==> config.mk <==
export PLATFORM = ihp-sg13g2
export DESIGN_NAME = serial_subtractor
export DESIGN_NICKNAME = d
export VERILOG_FILES = /design/src/rtl/serial_subtractor.sv
export SDC_FILE = /design/constraint.sdc
export NUM_CORES = 1
export LEC_CHECK = 0
export ABC_AREA = 1
export BUFFER_PORTS_ARGS = -buffer_cell sg13g2_buf_4
export CORE_MARGIN = 24
export CORE_UTILIZATION = 55
export CTS_CLUSTER_SIZE = 6
export DETAILED_ROUTE_END_ITERATION = 12
export GPL_TIMING_DRIVEN = 0
export PLACE_DENSITY = 0.79
export SYNTH_ARGS = -nofsm -noshare
export SYNTH_HDL_FRONTEND = slang
export SYNTH_SLANG_ARGS = --single-unit
==> constraint.sdc <==
create_clock -name clk -period 1.64 [get_ports clk]
set_input_delay 0.164 -clock clk [delete_from_list [all_inputs] [get_ports clk]]
set_output_delay 0.164 -clock clk [all_outputs]
set_load 0.1 [all_outputs]
==> src/rtl/serial_subtractor.sv <==
// Bit-serial subtractor: computes a - b - bin one bit per clock, LSB first,
// through a single full-subtractor cell and a borrow register. Results are
// published together on the cycle done pulses and held until the next result.
module serial_subtractor #(
  parameter int WIDTH = 8
) (
  input  logic             clk,
  input  logic             rst,
  input  logic             start,
  input  logic [WIDTH-1:0] a,
  input  logic [WIDTH-1:0] b,
  input  logic             bin,
  output logic             busy,
  output logic             done,
  output logic [WIDTH-1:0] diff,
  output logic             bout,
  output logic             ovf
);

  localparam int CW = (WIDTH > 1) ? $clog2(WIDTH) : 1;
  localparam logic [CW-1:0] LAST = CW'(WIDTH - 1);

  typedef enum logic [1:0] {IDLE, RUN, DONE} state_t;

  state_t           r_state, w_next;
  logic [WIDTH-1:0] r_a, r_b, r_res, r_diff;
  logic             r_br, r_bout, r_ovf;
  logic [CW-1:0]    r_cnt;

  logic w_accept, w_last, w_ai, w_bi, w_d, w_brn;

  // start is only honoured when no operation is in flight (IDLE or DONE)
  assign w_accept = start && (r_state != RUN);
  assign w_last   = (r_cnt == LAST);
  assign w_ai     = r_a[0];
  assign w_bi     = r_b[0];

  // full-subtractor cell
  assign w_d   = w_ai ^ w_bi ^ r_br;
  assign w_brn = (~w_ai & w_bi) | (~(w_ai ^ w_bi) & r_br);

  // state register
  always_ff @(posedge clk) begin
    if (rst) r_state <= IDLE;
    else     r_state <= w_next;
  end

  // next-state logic
  always_comb begin
    w_next = r_state;
    case (r_state)
      IDLE:    if (start) w_next = RUN;
      RUN:     if (w_last) w_next = DONE;
      DONE:    w_next = start ? RUN : IDLE;
      default: w_next = IDLE;
    endcase
  end

  // operand capture, bit-serial datapath and result publication
  always_ff @(posedge clk) begin
    if (rst) begin
      r_a    <= '0;
      r_b    <= '0;
      r_br   <= 1'b0;
      r_res  <= '0;
      r_cnt  <= '0;
      r_diff <= '0;
      r_bout <= 1'b0;
      r_ovf  <= 1'b0;
    end else if (w_accept) begin
      r_a   <= a;
      r_b   <= b;
      r_br  <= bin;
      r_res <= '0;
      r_cnt <= '0;
    end else if (r_state == RUN) begin
      r_a   <= r_a >> 1;
      r_b   <= r_b >> 1;
      r_br  <= w_brn;
      r_res <= {w_d, r_res[WIDTH-1:1]};
      r_cnt <= r_cnt + CW'(1);
      if (w_last) begin
        // on the MSB cycle r_br is the borrow into the MSB, w_brn the borrow out
        r_diff <= {w_d, r_res[WIDTH-1:1]};
        r_bout <= w_brn;
        r_ovf  <= r_br ^ w_brn;
      end
    end
  end

  assign busy = (r_state == RUN);
  assign done = (r_state == DONE);
  assign diff = r_diff;
  assign bout = r_bout;
  assign ovf  = r_ovf;

endmodule
==> impl_metrics.json <==
{
  "cts_setup_buffers": 0,
  "antenna_cells": 0,
  "status": "completed",
  "critPathTopFamily": "buffers and inverters",
  "grt_max_degree": 9,
  "cts_tree": "done",
  "initial_core_util_pct": 58.5,
  "first_iter_violations": 94,
  "clk_latency_ns": 0.22,
  "fp.dieW_microns": 128,
  "syn_avg_cell_area_sq_um": 15.0,
  "end_kind": "flip-flop",
  "tightest_slew_ns": 0.238,
  "critPathKind": "flip-flop to flip-flop",
  "synth_top_area_share_pct": 54.2,
  "period_minus_slack_ns": 1.27,
  "cts_resized": 0,
  "clockBufferDepth": 2,
  "setup_viol": 0,
  "worstPathMaxFanout": 8,
  "path_cells": "inv_4 -> nor2_2 -> buf_1 -> nor2_2 -> buf_4 -> buf_1 -> nand2_1 -> a21oi_1",
  "drtPass1Iterations": 4,
  "crit_path_max_incr_delay_ns": 0.21,
  "ys_seq_area_share_pct": 54.2,
  "max_cap_violations": 0,
  "holdBufCountCts": 0,
  "wire_per_inst_microns": 19.4,
  "taps": 0,
  "powerDensity_nw_per_um2": 427,
  "hold_viol": 0,
  "regArea_sq_um": 1910,
  "cts_root_buf": "buf_4",
  "worst_ep_arrival_time_ns": 1.36,
  "core-area_sq_um": 6020,
  "grt_pass1_vias": 1670,
  "ant_nets": 0,
  "post-dp-hpwl_microns": 5140,
  "routabilityCongestion": 0.461,
  "cts_buffers": 9,
  "vias_per_cell": 5.07,
  "drive_gt1_share_pct": 15.6,
  "slowest_stage": "dfrbpq_1",
  "rsz0062_at_grt": "no",
  "clock_sinks": 39,
  "wl_microns": 6340,
  "fin_crit_sh_pct": 77.4,
  "h-tree-depth": 3,
  "cp.required_ns": 1.73,
  "rows": 20,
  "power_leakage_nw": 118,
  "drcViolationCount": 0,
  "multi_input_area_sq_um": 1420,
  "grtUsageTotal_pct": 5.70,
  "nFillCells": 303,
  "yosys.area.top_type": "dfrbpq_1",
  "die_y_microns": 128,
  "vdd.ir_drop.worst_v": 0.00659,
  "final_nets": 347,
  "syn-instance-count": 235,
  "drv_fanout": 0,
  "dieArea_sq_um": 16400,
  "ys.warnings.count": 1,
  "syn_area_sq_um": 3520,
  "total_power_mw": 1.91,
  "post_synth_num_cell_types": 18,
  "synth-seq-cells": 39,
  "vias": 1654,
  "grt_overflow": 0,
  "drv_slew": 0,
  "skew_ns": 0.00329,
  "relSlewSlack_pct": 90.5,
  "io_pins": 32,
  "grt_pass1_wl_microns": 10200,
  "cts.clk_slew.worst_paths_ns": 0.04,
  "hold_path.class": "input port to flip-flop",
  "fmax_mhz": 788,
  "path_buf_inv": 4,
  "area_growth_pct": 26.7,
  "antenna_found_initial": 0,
  "numPortBuffers": 30,
  "tns_ns": 0,
  "synth_area_leaders": "dfrbpq_1 (54%), nand2_1 (14%), nor2_1 (7.0%), a21oi_1 (7.0%), nor2b_1 (5.9%)",
  "crit_path_start_kind": "flip-flop"
}
## placed cells by master (no fill, tap or decap)
cell / n
buf_2: 1
nand3_1: 11
tiehi: 39
inv_1: 9
inv_4: 1
nor2_2: 2
xnor2_1: 1
nor2_1: 34
nand2b_1: 1
nand2_1: 66
buf_1: 19
a21oi_1: 27
buf_8: 2
buf_4: 41
dfrbpq_1: 39
nand2_2: 4
nor3_1: 6
nor2b_1: 23
## synthesized netlist by cell type, drive strengths merged
master	count
nand2	70
tiehi	1
nor2b	23
a21oi	27
buf	11
xnor2	1
dfrbpq	39
nor3	6
nor2	36
nand2b	1
inv	9
nand3	11
## registers in the layout, indices dropped and copies added (netlist names)
signal	flops
r_b	8
r_res	7
r_a	8
r_br	1
bout	1
diff	8
r_state	2
ovf	1
r_cnt	3
## cell type report
| type | count | area share, % |
|---|---|---|
| tie | 39 | 6.34 |
| inverter | 9 | 1.22 |
| multi-input combinational | 175 | 31.9 |
| buffer | 11 | 2.88 |
| timing repair buffer | 43 | 11.9 |
| clock inverter | 1 | 0.122 |
| clock buffer | 9 | 2.93 |
| sequential | 39 | 42.8 |
## through the flow
stage	hold slack (ns)	instance area, sq um	setup slack [ns]	cells	util (%)
floorplan	0.274	3800	0.653	273	-
global placement	0.289	4230	0.636	303	70.3
detailed placement	0.295	4330	0.384	316	71.9
CTS	0.111	4470	0.359	326	74.1
global route	0.0981	4470	0.255	326	74.1
finish	0.114	4470	0.371	326	74.1
## logic make-up after synthesis
kind of cell / count (synthesis) / synth area share, %
AO/OA/AOI/OAI: 27 / 6.95
flip-flops: 39 / 54.2
buffers and inverters: 20 / 5.20
XOR/XNOR: 1 / 0.412
other: 1 / 0.206
AND/OR/NAND/NOR: 147 / 33.0
## worst paths after layout
path | slack [ns] | cells past startpoint | startpoint | endpoint
hold / removal | 0.11 | 2 | rst | r_state[0]
setup / recovery | 0.37 | 8 | r_state[0] | r_a[6]
hold reg to reg | 0.30 | 2 | r_res[3] | r_res[3]
setup reg to reg | 0.37 | 8 | r_state[0] | r_a[6]
## power breakdown
part,internal [mW],switching [mW]
Sequential,1.32,0.0124
Combinational,0.0705,0.0950
Clock,0.203,0.202
## layer usage
metal | vias to the layer above | track usage (%) | share of wire (%) | routed length [microns]
Metal5 | - | 0 | 0 | 0
Metal4 | 0 | 0 | 1.6 | 104
Metal3 | 23 | 8.84 | 44 | 2770
Metal2 | 711 | 14.7 | 55 | 3460
Metal1 | 920 | - | - | -
Power figures use the tool's default switching activity.
